$ cat src/rtl/video_pkg.sv
`default_nettype none
// ============================================================================
//  Module      : video_pkg
//  Description : Shared types and constants for the video stream arbiter and
//                the video effects IP (FSM states, pixel width, source ids).
//  Revision    : 1.0 - initial release
// ============================================================================
package video_pkg;

    // Pixel width for RGB565 video
    localparam int PIX_W = 16;

    // Source indices on the arbiter inputs
    localparam logic SRC_CAMERA = 1'b0;
    localparam logic SRC_SDCARD = 1'b1;

    // Frame-tracking states of the arbiter
    typedef enum logic [1:0] {
        IDLE   = 2'd0,
        SEEK   = 2'd1,
        STREAM = 2'd2
    } arb_state_t;

endpackage : video_pkg
`default_nettype wire

$ cat src/rtl/video_st_out_reg.sv
`default_nettype none
// ============================================================================
//  Module      : video_st_out_reg
//  Description : Single-register Avalon-ST output stage. When load is high the
//                register takes the offered beat, or empties if none is
//                offered. Data is held while the stage is not loading.
//  Revision    : 1.0 - initial release
// ============================================================================
module video_st_out_reg #(
    parameter int DATA_W = 16
) (
    input  logic              clk,
    input  logic              reset,
    input  logic              load,
    input  logic              in_valid,
    input  logic              in_sop,
    input  logic              in_eop,
    input  logic [DATA_W-1:0] in_data,
    output logic              out_valid,
    output logic              out_sop,
    output logic              out_eop,
    output logic [DATA_W-1:0] out_data
);

    logic              r_valid;
    logic              r_sop;
    logic              r_eop;
    logic [DATA_W-1:0] r_data;

    // Output register: refill or empty on load, hold otherwise
    always_ff @(posedge clk) begin
        if (reset) begin
            r_valid <= 1'b0;
            r_sop   <= 1'b0;
            r_eop   <= 1'b0;
            r_data  <= '0;
        end else if (load) begin
            r_valid <= in_valid;
            r_sop   <= in_valid & in_sop;
            r_eop   <= in_valid & in_eop;
            if (in_valid) begin
                r_data <= in_data;
            end
        end
    end

    assign out_valid = r_valid;
    assign out_sop   = r_sop;
    assign out_eop   = r_eop;
    assign out_data  = r_data;

endmodule : video_st_out_reg
`default_nettype wire

$ cat src/rtl/video_stream_arbiter.sv
`default_nettype none
// ============================================================================
//  Module      : video_stream_arbiter
//  Description : Frame-aware 2:1 Avalon-ST arbiter (camera / SD card) in front
//                of the video effects IP. Source changes and pause take effect
//                only on frame boundaries, so every forwarded frame starts
//                with startofpacket. Reports completed frames and protocol
//                errors.
//  Config      : VIDEO_ARB_DRAIN_EN - when defined, the unselected input (and
//                the selected input while idle) is held ready and its beats
//                are discarded; otherwise those inputs are backpressured.
//  Revision    : 1.0 - initial release
// ============================================================================
module video_stream_arbiter
    import video_pkg::*;
#(
    parameter int DATA_W = PIX_W,
    parameter int CNT_W  = 16
) (
    input  logic              clk,
    input  logic              reset,
    input  logic              src_sel,
    input  logic              pause_req,
    input  logic              valid_in0,
    input  logic              startofpacket_in0,
    input  logic              endofpacket_in0,
    input  logic [DATA_W-1:0] data_in0,
    output logic              ready_out0,
    input  logic              valid_in1,
    input  logic              startofpacket_in1,
    input  logic              endofpacket_in1,
    input  logic [DATA_W-1:0] data_in1,
    output logic              ready_out1,
    output logic              valid_out,
    output logic              startofpacket_out,
    output logic              endofpacket_out,
    output logic [DATA_W-1:0] data_out,
    input  logic              ready_in,
    output logic              active_src,
    output logic              busy,
    output logic [CNT_W-1:0]  frame_cnt,
    output logic              frame_err
);

`ifdef VIDEO_ARB_DRAIN_EN
    // Parked inputs are drained so upstream never stalls
    localparam logic c_park_ready = 1'b1;
`else
    // Parked inputs are backpressured so no data is lost
    localparam logic c_park_ready = 1'b0;
`endif

    arb_state_t        r_state;
    logic              r_active_src;
    logic              r_busy;
    logic [CNT_W-1:0]  r_frame_cnt;
    logic              r_frame_err;

    logic              w_load;
    logic              w_sel_valid;
    logic              w_sel_sop;
    logic              w_sel_eop;
    logic [DATA_W-1:0] w_sel_data;
    logic              w_sel_ready;
    logic              w_acc;
    logic              w_fwd;

    // Output stage can take a beat when downstream drains it or it is empty
    assign w_load = ready_in | ~valid_out;

    // Route the selected source to the arbitration logic
    assign w_sel_valid = (r_active_src == SRC_SDCARD) ? valid_in1         : valid_in0;
    assign w_sel_sop   = (r_active_src == SRC_SDCARD) ? startofpacket_in1 : startofpacket_in0;
    assign w_sel_eop   = (r_active_src == SRC_SDCARD) ? endofpacket_in1   : endofpacket_in0;
    assign w_sel_data  = (r_active_src == SRC_SDCARD) ? data_in1          : data_in0;

    // Selected input follows the output stage, except while idle
    assign w_sel_ready = (r_state == IDLE) ? c_park_ready : w_load;

    assign ready_out0 = (r_active_src == SRC_CAMERA) ? w_sel_ready : c_park_ready;
    assign ready_out1 = (r_active_src == SRC_SDCARD) ? w_sel_ready : c_park_ready;

    // Beats drained while idle are not acceptances of the frame tracker
    assign w_acc = w_sel_valid & w_load & (r_state != IDLE);

    // While seeking only a start-of-frame beat is passed on
    assign w_fwd = w_acc & ((r_state == STREAM) | w_sel_sop);

    video_st_out_reg #(
        .DATA_W (DATA_W)
    ) u_out_reg (
        .clk       (clk),
        .reset     (reset),
        .load      (w_load),
        .in_valid  (w_fwd),
        .in_sop    (w_sel_sop),
        .in_eop    (w_sel_eop),
        .in_data   (w_sel_data),
        .out_valid (valid_out),
        .out_sop   (startofpacket_out),
        .out_eop   (endofpacket_out),
        .out_data  (data_out)
    );

    // Frame tracker: source/pause latching, frame counting and error pulses
    always_ff @(posedge clk) begin
        if (reset) begin
            r_state      <= IDLE;
            r_busy       <= 1'b0;
            r_active_src <= SRC_CAMERA;
            r_frame_cnt  <= '0;
            r_frame_err  <= 1'b0;
        end else begin
            r_frame_err <= 1'b0;
            case (r_state)
                IDLE: begin
                    if (!pause_req) begin
                        r_state      <= SEEK;
                        r_active_src <= src_sel;
                    end
                end
                SEEK: begin
                    if (w_acc) begin
                        if (w_sel_sop && w_sel_eop) begin
                            // Single-beat frame: complete on arrival
                            r_frame_cnt <= r_frame_cnt + CNT_W'(1);
                        end else if (w_sel_sop) begin
                            r_state <= STREAM;
                            r_busy  <= 1'b1;
                        end else if (w_sel_eop) begin
                            // End of a frame whose start was never seen
                            r_frame_err <= 1'b1;
                        end
                    end
                end
                STREAM: begin
                    if (w_acc) begin
                        if (w_sel_sop) begin
                            // New frame started before the old one ended
                            r_frame_err <= 1'b1;
                        end else if (w_sel_eop) begin
                            r_frame_cnt  <= r_frame_cnt + CNT_W'(1);
                            r_active_src <= src_sel;
                            r_busy       <= 1'b0;
                            r_state      <= pause_req ? IDLE : SEEK;
                        end
                    end
                end
                default: begin
                    r_state <= IDLE;
                    r_busy  <= 1'b0;
                end
            endcase
        end
    end

    assign active_src = r_active_src;
    assign busy       = r_busy;
    assign frame_cnt  = r_frame_cnt;
    assign frame_err  = r_frame_err;

endmodule : video_stream_arbiter
`default_nettype wire
$ cat config.mk
export PLATFORM = ihp-sg13g2
export DESIGN_NAME = video_stream_arbiter
export DESIGN_NICKNAME = d
export VERILOG_FILES = /design/src/rtl/video_pkg.sv /design/src/rtl/video_st_out_reg.sv /design/src/rtl/video_stream_arbiter.sv
export SDC_FILE = /design/constraint.sdc
export NUM_CORES = 1
export LEC_CHECK = 0
export ABC_CLOCK_PERIOD_IN_PS = 1060
export BUFFER_PORTS_ARGS = -buffer_cell sg13g2_buf_1
export CORE_AREA = 17 17 112 115
export CTS_CLUSTER_DIAMETER = 50
export DETAILED_ROUTE_END_ITERATION = 12
export DIE_AREA = 0 0 129 132
export GPL_ROUTABILITY_DRIVEN = 0
export PLACE_DENSITY = 0.88
export SLEW_MARGIN = 40
export SYNTH_ARGS = -nofsm -noshare
export SYNTH_HDL_FRONTEND = slang
export SYNTH_SLANG_ARGS = --single-unit
$ cat constraint.sdc
create_clock -name clk -period 1.06 [get_ports clk]
set_input_delay 0.106 -clock clk [delete_from_list [all_inputs] [get_ports clk]]
set_output_delay 0.106 -clock clk [all_outputs]
set_load 0.05 [all_outputs]
==> flow_metrics.tcl, run 1 <==
set metrics [dict create \
    yosysUniqueCellTypes 29 \
    grt_start_max_net_pins 9 \
    post_drt_wl_per_cell_um 24.2 \
    antenna-diode-count 0 \
    stdcell_area_mm2 0.00643 \
    die_area_mm2 0.0170 \
    crit_path_top_delay_cell "sg13g2_dfrbpq_2" \
    critPathCaptureType "register" \
    worstHoldEndpoint "r_state[0]$_SDFFE_PP0P_" \
    timing.final.crit_share_pct 120 \
    timing_max_transition_violations_final 0 \
    grt_setup_unrepaired "true" \
    hold_path_startpoint "pause_req" \
    cts_root_buffer "sg13g2_buf_4" \
    drive_gt1_share_pct 28.5 \
    initialDrtViolationCount 178 \
    maxCapViolCount 0 \
    ys_seq_elements 40 \
    cts_max_path_buffers 2 \
    synth_area_mm2 0.00411 \
    fin_clk_skew_ps 6.85 \
    sw_pwr_mw 0.698 \
    comb_power_share_pct 16.0 \
    hold_path_depth 3 \
    failed_checks "negative setup slack" \
    cpMostUsedCell "sg13g2_and4_1" \
    tritoncts_num_sinks 40 \
    setup_viol_count_final 38 \
    required_ps 1170 \
    cellInternalPower_mw 2.73 \
    detailedPlacementHpwl_um 7530 \
    antenna_found_initial 0 \
    timing.max_slew.rel_slack_pct 90.2 \
    rows 25 \
    gr-total-overflow 0 \
    switching_share_pct 20.4 \
    critPathArrivalTime_ps 1390 \
    areaGrowthSynthToFinish_pct 56.2 \
    place_area_mm2 0.00539 \
    io-pin-count 83 \
    power.ir.vdd_worst_mv 4.78 \
    worstSkewPairLatency_ps 230 \
    status "finished with violations" \
    worst_reg_to_reg_cells 7 \
    vias_in_the_first_global_route 2360 \
    critical_path.cell_chain "and4_1, and4_1, nand4_1, buf_2, buf_1, nor3_2, mux2_1" \
    fmax_mhz 785 \
    mean_number_of_vias_per_cell 5.41 \
    max_fanout_violation_count 0 \
    worst_tran_pin_value_ps 247 \
    cp_top_family "simple AND/OR/NAND/NOR gates" \
    wire_length_of_the_first_global_routing_pass_um 15700 \
    postLayoutSetupSlackWorst_ps -214 \
    htree_levels 3 \
    detail-route-antenna-nets 0 \
    port_buffers 82 \
    syn_inst 249 \
    detailedRoute.firstPassIterationCount 4 \
    groute.usage.overall_pct 8.28 \
    timing.final.crit_period_ps 1270 \
    tritoncts "done" \
    startpoint_of_the_worst_slack_reg_to_reg_timing_path "frame_cnt[2]$_SDFFE_PP0P_" \
    tapCellCount 0 \
    synth_seq_area_share_pct 47.6 \
    yosys_warnings 1 \
    worstSetupStartpointType "register" \
    post_cts_hold_buffer_count 0 \
    timing.critical_path.buf_inv 2 \
    fp.dieH_um 132 \
    initial_core_util_pct 46.0 \
    core_area_mm2 0.00894 \
    utilization_pct 71.9 \
    p_clk_share_pct 22.1 \
    synth.avg_cell_area_um2 16.5 \
    dieWidth_um 129 \
    post-route-drc-count 0 \
    leakagePower_nw 202 \
    p_per_area_mw_per_mm2 533 \
    r2r-end "frame_cnt[15]$_SDFFE_PP0P_" \
    numCtsBuffers 9 \
    path_class "reg2reg" \
    wl_um 11000 \
    seq_power_share_pct 61.9 \
    setup.reg_to_reg.worst_slack_ps -210 \
    vias 2452 \
    clkTransAtPathRegs_ps 50 \
    dpl_worst_slack_ps -148 \
    worst-path-max-fanout 3 \
    final_hold_viol_count 0 \
    slowest_delay_ps 200 \
    finalNetCount 491 \
    hp-class "in2reg" \
]
[cell usage after synthesis, drive strengths merged]
cell type	instances	area, um2
o21ai	5	45.4
and4	2	29.0
nor3	27	245
nand3	3	27.2
nand3b	2	25.4
buf	16	180
and3	2	25.4
nand2b	3	27.2
or2	2	18.1
a21o	1	12.7
nor4	5	65.3
nand4	2	21.8
mux2	33	601
dfrbpq	40	1960
and2	1	9.07
a21oi	8	72.6
nand2	11	79.8
or3	3	38.1
nor2b	14	127
a22oi	4	43.4
tiehi	1	7.26
nor2	56	410
inv	8	43.5
[how the worst max path moves through the flow]
stage                                          from  slack [ps]  depth (start not counted)                    endpoint
after floorplan             active_src$_SDFFE_PP0P_        -200                          8   frame_cnt[8]$_SDFFE_PP0P_
after global placement    frame_cnt[3]$_SDFFE_PP0P_        -110                          5  frame_cnt[15]$_SDFFE_PP0P_
after detailed placement  frame_cnt[3]$_SDFFE_PP0P_        -150                          5  frame_cnt[13]$_SDFFE_PP0P_
after CTS                   active_src$_SDFFE_PP0P_        -100                          6  frame_cnt[10]$_SDFFE_PP0P_
after global routing      frame_cnt[2]$_SDFFE_PP0P_        -260                          7  frame_cnt[15]$_SDFFE_PP0P_
final                     frame_cnt[2]$_SDFFE_PP0P_        -210                          7  frame_cnt[15]$_SDFFE_PP0P_
[cells by family after synthesis]
group	Yosys count	synth area share, %
other	1	0.176
DFF	40	47.6
and+or+nand+nor	133	27.9
buffers and inverters	24	5.43
muxes	33	14.6
AOI/OAI and AO/OA	18	4.23
[metrics by stage]
stage	instances	total power, mW	hold WS, ps	TNS, ps
after floorplan	288	2.43	239	-4140
after global placement	410	2.53	299	-1650
after detailed placement	410	2.55	303	-2780
after CTS	442	3.34	116	-1600
after global routing	453	3.53	111	-6660
final	453	3.43	121	-3910
[tightest hold or removal path, delay by kind of cell]
| family | cells | cell delay, ps |
|---|---|---|
| buf+inv | 1 | 90 |
| simple gates | 1 | 60 |
| compound gates | 1 | 70 |
[area by class of cell]
class | count | area [um2]
Fill cell | 416 | 2510
Multi-Input combinational cell | 184 | 2310
Sequential cell | 40 | 1980
Tie cell | 40 | 290
Inverter | 8 | 43.5
Clock buffer | 16 | 181
Timing Repair Buffer | 165 | 1630
[timing repair]
item	4_1_cts	5_1_grt
endpoints found under the setup margin	41	41
gates resized for setup	68	38
setup buffers	16	13
pin swaps	27	15
[per-layer routing]
layer / track usage, % / routed length (um) / part of all wire [%]
Metal5: 0 / 4 / 0.037
Metal4: 0 / 388 / 3.5
Metal3: 9.97 / 3670 / 34
Metal2: 24.7 / 6890 / 63
[flip-flops by register name, summed over array words and instances, names as in the netlist]
signal and count:
active_src 1, busy 1, frame_cnt 16, frame_err 1, r_state 2, u_out_reg.out_data 16, u_out_reg.out_eop 1, u_out_reg.out_sop 1
u_out_reg.out_valid 1
[power by group through the flow]
stage,clock [mW],sequential (mW),combinational (mW)
after floorplan,0,2.20,0.222
after global placement,0,2.14,0.395
after detailed placement,0,2.14,0.406
after CTS,0.753,2.12,0.476
after global routing,0.824,2.12,0.586
final,0.759,2.12,0.547
[cells in the final DEF, fill, tap and decap left out, types with 6 or more instances in the layout]
master / netlist / layout
sg13g2_mux2_1: 32 / 32
sg13g2_buf_1: 8 / 137
sg13g2_nand2_1: 11 / 6
sg13g2_buf_8: 3 / 16
sg13g2_inv_1: 8 / 8
sg13g2_buf_2: 4 / 11
sg13g2_nor2_2: 1 / 33
sg13g2_nor2_1: 55 / 23
sg13g2_buf_4: 1 / 14
sg13g2_dfrbpq_2: 0 / 9
sg13g2_tiehi: 1 / 40
sg13g2_nor2b_1: 14 / 13
sg13g2_dfrbpq_1: 40 / 31
sg13g2_nor3_2: 0 / 24
Note: power is estimated with default switching activity, not from simulation.
==> run 2: changes to the inputs <==
--- a/config.mk
+++ b/config.mk
@@ -6,7 +6,7 @@
 export NUM_CORES = 1
 export LEC_CHECK = 0
 export ABC_CLOCK_PERIOD_IN_PS = 1060
-export BUFFER_PORTS_ARGS = -buffer_cell sg13g2_buf_1
+export BUFFER_PORTS_ARGS = -buffer_cell sg13g2_buf_4
 export CORE_AREA = 17 17 112 115
 export CTS_CLUSTER_DIAMETER = 50
 export DETAILED_ROUTE_END_ITERATION = 12
==> flow_metrics.tcl, run 2 (same netlist as run 1, synthesis figures left out) <==
set metrics [dict create \
    grt_util_metal2_pct 25.7 \
    dieWidth_um 129 \
    power.ir.vdd_worst_mv 4.10 \
    utilization_pct 79.9 \
    rows 25 \
    startpoint_of_the_worst_slack_reg_to_reg_timing_path "active_src$_SDFFE_PP0P_" \
    place_area_mm2 0.00602 \
    final_cell_mix "sg13g2_buf_4 (90), sg13g2_buf_1 (52), sg13g2_tiehi (40)" \
    p_per_area_mw_per_mm2 497 \
    post_cts_hold_buffer_count 0 \
    final_hold_viol_count 0 \
    cts_max_path_buffers 2 \
    fmax_mhz 782 \
    failed_checks "negative setup slack" \
    sw_pwr_mw 0.714 \
    mean_number_of_vias_per_cell 5.76 \
    crit_path_top_delay_cell "sg13g2_dfrbpq_2" \
    required_ps 1170 \
    tapCellCount 0 \
    critPathLaunch "active_src$_SDFFE_PP0P_" \
    antenna-diode-count 0 \
    worst_tran_pin_value_ps 256 \
    detailedRoute.firstPassIterationCount 5 \
    grt_setup_unrepaired "true" \
    detailedPlacementHpwl_um 8060 \
    worstSkewPairLatency_ps 230 \
    report.power.total_mw 3.55 \
    timing_max_transition_violations_final 0 \
    areaGrowthSynthToFinish_pct 73.7 \
    postLayoutSetupSlackWorst_ps -218 \
    htree_levels 3 \
    r2r-end "frame_cnt[11]$_SDFFE_PP0P_" \
    fin_tns_setup_ps -5600 \
    worst-path-max-fanout 7 \
    tritoncts "done" \
    fp.dieH_um 132 \
    seq_area_mm2 0.00198 \
    max_fanout_violation_count 0 \
    vias_in_the_first_global_route 2383 \
    maxCapViolCount 0 \
    dpl_worst_slack_ps -143 \
    stdcell_area_mm2 0.00714 \
    multi_input_comb_area_mm2 0.00230 \
    timing.final.crit_share_pct 121 \
    routing_layer_with_the_top_usage_in_global_route "Metal2" \
    timing.max_slew.rel_slack_pct 89.8 \
    die_area_mm2 0.0170 \
    mostFrequentLayoutCell "sg13g2_buf_4" \
    critPathArrivalTime_ps 1390 \
    final-instance-count-excl-fill 456 \
    io-pin-count 83 \
    initialDrtViolationCount 211 \
    hold_path_startpoint "reset" \
    wl_um 12900 \
    fin_clk_skew_ps 7.88 \
    setup.reg_to_reg.worst_slack_ps -220 \
    metal3_usage_grt_pct 10.4 \
    cellInternalPower_mw 2.84 \
    antenna_found_initial 0 \
    grt_start_max_net_pins 9 \
    post_drt_wl_per_cell_um 28.4 \
    wire_length_of_the_first_global_routing_pass_um 16400 \
    placedCellCount 417 \
    worstHoldEndpoint "frame_cnt[0]$_SDFFE_PP0P_" \
    core_area_mm2 0.00894 \
    critical_path.cell_chain "mux2_2, and3_2, buf_8, buf_8, nand3_1, nor2_2, mux2_1" \
    vias 2626 \
    comb_power_share_pct 19.0 \
    worst_reg_to_reg_cells 7 \
    initial_core_util_pct 46.0 \
    status "finished with violations" \
    finalHoldWorstSlack_ps 38.4 \
    leakagePower_nw 190 \
    hold_path_depth 2 \
    switching_share_pct 20.1 \
    seq_power_share_pct 59.8 \
    tritoncts_num_sinks 40 \
    slowest_delay_ps 230 \
    path_class "reg2reg" \
    gr-total-overflow 0 \
    cpMostUsedCell "sg13g2_buf_8" \
    setup_viol_count_final 39 \
    p_clk_share_pct 21.2 \
    drive_gt1_share_pct 47.6 \
    detail-route-antenna-nets 0 \
    port_buffers 82 \
    metal4_usage_pct 0 \
    finalNetCount 494 \
    layout.filler_cells 319 \
    critPathCaptureType "register" \
    clkTransAtPathRegs_ps 40 \
    post-route-drc-count 0 \
    worstSetupStartpointType "register" \
    cts_root_buffer "sg13g2_buf_4" \
    hp-class "in2reg" \
    groute.usage.overall_pct 8.65 \
    timing.final.crit_period_ps 1280 \
    numCtsBuffers 9 \
]
[run 2: worst max-delay path by stage]
stage	endpoint	slack, ps	depth (start not counted)
2_1_floorplan	frame_cnt[8]$_SDFFE_PP0P_	-200	8
3_3_place_gp	frame_cnt[15]$_SDFFE_PP0P_	-110	5
3_5_place_dp	u_out_reg.out_data[4]$_SDFFE_PP0P_	-140	7
4_1_cts	frame_cnt[4]$_SDFFE_PP0P_	-100	7
5_1_grt	frame_cnt[14]$_SDFFE_PP0P_	-270	7
6_report	frame_cnt[11]$_SDFFE_PP0P_	-220	7
[run 2: timing repair]
item | CTS | global route
pin swaps | 22 | 43
setup endpoints to repair | 40 | 42
gates resized for setup | 48 | 73
setup buffers | 16 | 11
[run 2: per-layer routing]
metal | wire length [um] | up-vias
Metal3 | 4150 | 155
Metal1 | - | 1248
Metal2 | 7610 | 1223
Metal5 | 0 | -
Metal4 | 1170 | 0
[run 2: power groups by stage]
stage                     Combinational [mW]  Sequential, mW  Clock [mW]
after floorplan                        0.222            2.20           0
after global placement                 0.477            2.14           0
after detailed placement               0.489            2.14           0
after CTS                              0.545            2.12       0.745
after global routing                   0.713            2.12       0.818
final                                  0.674            2.12       0.754
[run 2: area by class of cell]
cell class | instances | area share (%)
clock buffer | 16 | 2.54
tie | 40 | 4.06
multi-input combinational | 184 | 32.3
timing repair buffer | 168 | 32.9
inverter | 8 | 0.610
sequential | 40 | 27.7
[run 2: critical path, delay by kind of cell, from the launching register on]
family / cells / cell delay, ps
buf+inv: 2 / 160
flops: 1 / 230
mux: 2 / 340
simple gates: 3 / 420
==> run 3: changes to the inputs <==
--- a/config.mk
+++ b/config.mk
@@ -7,12 +7,13 @@
 export LEC_CHECK = 0
 export ABC_CLOCK_PERIOD_IN_PS = 1060
 export BUFFER_PORTS_ARGS = -buffer_cell sg13g2_buf_4
-export CORE_AREA = 17 17 112 115
+export CORE_AREA = 17 17 111 114
+export CTS_BUF_LIST = sg13g2_buf_2
 export CTS_CLUSTER_DIAMETER = 50
 export DETAILED_ROUTE_END_ITERATION = 12
-export DIE_AREA = 0 0 129 132
+export DIE_AREA = 0 0 128 131
 export GPL_ROUTABILITY_DRIVEN = 0
-export PLACE_DENSITY = 0.88
+export PLACE_DENSITY = 0.89
 export SLEW_MARGIN = 40
 export SYNTH_ARGS = -nofsm -noshare
 export SYNTH_HDL_FRONTEND = slang
==> flow_metrics.tcl, run 3 (same netlist as run 1, synthesis figures left out) <==
set metrics [dict create \
    status "finished with violations" \
    failed_checks "negative setup slack" \
    timing.max_slew.rel_slack_pct 90.5 \
    post-route-drc-count 0 \
    drive_gt1_share_pct 45.5 \
    setup_viol_count_final 40 \
    grt_setup_unrepaired "true" \
    worstHoldEndpoint "r_state[0]$_SDFFE_PP0P_" \
    detail-route-antenna-nets 0 \
    port_buffers 82 \
    timing.final.crit_period_ps 1280 \
    mean_number_of_vias_per_cell 5.80 \
    p_clk_share_pct 19.7 \
    hp-class "in2reg" \
    vias 2626 \
    hold_path_depth 3 \
    worst-path-max-fanout 7 \
    initial_core_util_pct 46.5 \
    worst_reg_to_reg_cells 6 \
    critPathCaptureType "register" \
    power.ir.vdd_worst_mv 4.37 \
    mostFrequentLayoutCell "sg13g2_buf_4" \
    antenna-diode-count 0 \
    sw_pwr_mw 0.735 \
    detailedPlacementHpwl_um 7930 \
    groute.usage.overall_pct 8.82 \
    tritoncts "done" \
    worstSetupStartpointType "register" \
    clkTransAtPathRegs_ps 100 \
    tapCellCount 0 \
    max_fanout_violation_count 0 \
    io-pin-count 83 \
    htree_levels 3 \
    metal3_wire_len_um 4660 \
    rows 25 \
    dr_wl_metal4_um 1000 \
    postLayoutSetupSlackWorst_ps -217 \
    report.power.total_mw 3.44 \
    route.layer.metal2.wl_um 7760 \
    cts_root_buffer "sg13g2_buf_2" \
    seq_power_share_pct 61.2 \
    die_area_mm2 0.0168 \
    critPathArrivalTime_ps 1420 \
    tritoncts_num_sinks 40 \
    finalNetCount 491 \
    gr-total-overflow 0 \
    cellInternalPower_mw 2.71 \
    core_area_mm2 0.00885 \
    timing_max_transition_violations_final 0 \
    leakagePower_nw 189 \
    fmax_mhz 783 \
    final_hold_viol_count 0 \
    detailedRoute.firstPassIterationCount 4 \
    post_drt_wl_per_cell_um 29.6 \
    initialDrtViolationCount 322 \
    startpoint_of_the_worst_slack_reg_to_reg_timing_path "active_src$_SDFFE_PP0P_" \
    grt_start_max_net_pins 9 \
    final_cell_mix "sg13g2_buf_4 (81), sg13g2_buf_1 (54), sg13g2_tiehi (40)" \
    fin_clk_skew_ps 34.9 \
    path_class "reg2reg" \
    cts_max_path_buffers 2 \
    maxCapViolCount 0 \
    antenna_found_initial 0 \
    switching_share_pct 21.3 \
    numCtsBuffers 9 \
    dpl_worst_slack_ps -159 \
    comb_power_share_pct 19.1 \
    timing.final.crit_share_pct 120 \
    vias_in_the_first_global_route 2343 \
    areaGrowthSynthToFinish_pct 68.6 \
    fp.dieH_um 131 \
    r2r-end "frame_cnt[10]$_SDFFE_PP0P_" \
    dieWidth_um 128 \
    worst_tran_pin_value_ps 238 \
    p_per_area_mw_per_mm2 496 \
    wl_um 13400 \
    worstSkewPairLatency_ps 280 \
    wire_length_of_the_first_global_routing_pass_um 16200 \
    post_cts_hold_buffer_count 0 \
    setup.reg_to_reg.worst_slack_ps -220 \
    hold_path_startpoint "pause_req" \
    required_ps 1200 \
]
run 3: changes by cell type in the layout (fill, tap and decap cells not counted), moves of 2 or more:
| cell | previous run | this run |
|---|---|---|
| sg13g2_nor3_2 | 24 | 20 |
| sg13g2_nand2b_1 | 3 | 1 |
| sg13g2_buf_4 | 90 | 81 |
| sg13g2_buf_8 | 22 | 18 |
| sg13g2_nor3_1 | 3 | 7 |
| sg13g2_nand2b_2 | 0 | 2 |
| sg13g2_buf_2 | 16 | 25 |
| sg13g2_nor2_1 | 23 | 27 |
| sg13g2_nor2_2 | 33 | 29 |
| sg13g2_buf_1 | 52 | 54 |
run 3: worst max path at each step:
stage	slack (ps)	end	from
after floorplan	-200	frame_cnt[8]$_SDFFE_PP0P_	active_src$_SDFFE_PP0P_
after global placement	-110	frame_cnt[12]$_SDFFE_PP0P_	active_src$_SDFFE_PP0P_
after detailed placement	-160	frame_cnt[14]$_SDFFE_PP0P_	frame_cnt[3]$_SDFFE_PP0P_
after CTS	-160	frame_cnt[14]$_SDFFE_PP0P_	active_src$_SDFFE_PP0P_
after global routing	-270	u_out_reg.out_data[4]$_SDFFE_PP0P_	active_src$_SDFFE_PP0P_
final	-220	frame_cnt[10]$_SDFFE_PP0P_	active_src$_SDFFE_PP0P_
run 3: critical path, stage by stage (launching register included):
cell and delay, ps:
sg13g2_dfrbpq_2 250, sg13g2_mux2_2 160, sg13g2_and3_2 190, sg13g2_nand2_2 70, sg13g2_buf_8 90, sg13g2_nor4_2 180
sg13g2_mux2_1 190
run 3: cell type report:
cell class | count | area, um2
multi-input cells | 184 | 2270
repair buffers | 165 | 2210
flip-flops and latches | 40 | 1980
fillers | 331 | 1910
tie cells | 40 | 290
clock buffers | 16 | 145
inverters | 8 | 43.5
run 3: what timing repair did:
| action | CTS | global route |
|---|---|---|
| setup buffers | 15 | 14 |
| setup endpoints to repair | 40 | 41 |
| gates resized for setup | 62 | 32 |
| endpoints found under the hold margin | 0 | 0 |
| pin swaps | 24 | 19 |
run 3: through the flow:
| step | util (%) | instances | setup TNS [ps] | instance area (um2) | hold slack (ps) |
|---|---|---|---|---|---|
| final | 78.4 | 453 | -5660 | 6940 | 56.9 |
| after floorplan | - | 288 | -4140 | 4510 | 239 |
| after global routing | 78.4 | 453 | -7810 | 6940 | 23.5 |
| after global placement | 67.6 | 410 | -1700 | 5980 | 302 |
| after detailed placement | 67.6 | 410 | -2910 | 5980 | 305 |
| after CTS | 75.3 | 441 | -3640 | 6660 | 41.6 |
run 3: metal layers:
layer	track usage, %	share of wire (%)
Metal5	0	0.0074
Metal2	26.2	58
Metal4	0	7.5
Metal3	10.7	35
run 3: power groups by stage:
| stage | sequential, mW | combinational (mW) | clock [mW] |
|---|---|---|---|
| CTS | 2.10 | 0.573 | 0.671 |
| floorplan | 2.20 | 0.222 | 0 |
| detailed placement | 2.14 | 0.490 | 0 |
| global route | 2.10 | 0.690 | 0.734 |
| finish | 2.10 | 0.658 | 0.679 |
| global placement | 2.14 | 0.478 | 0 |
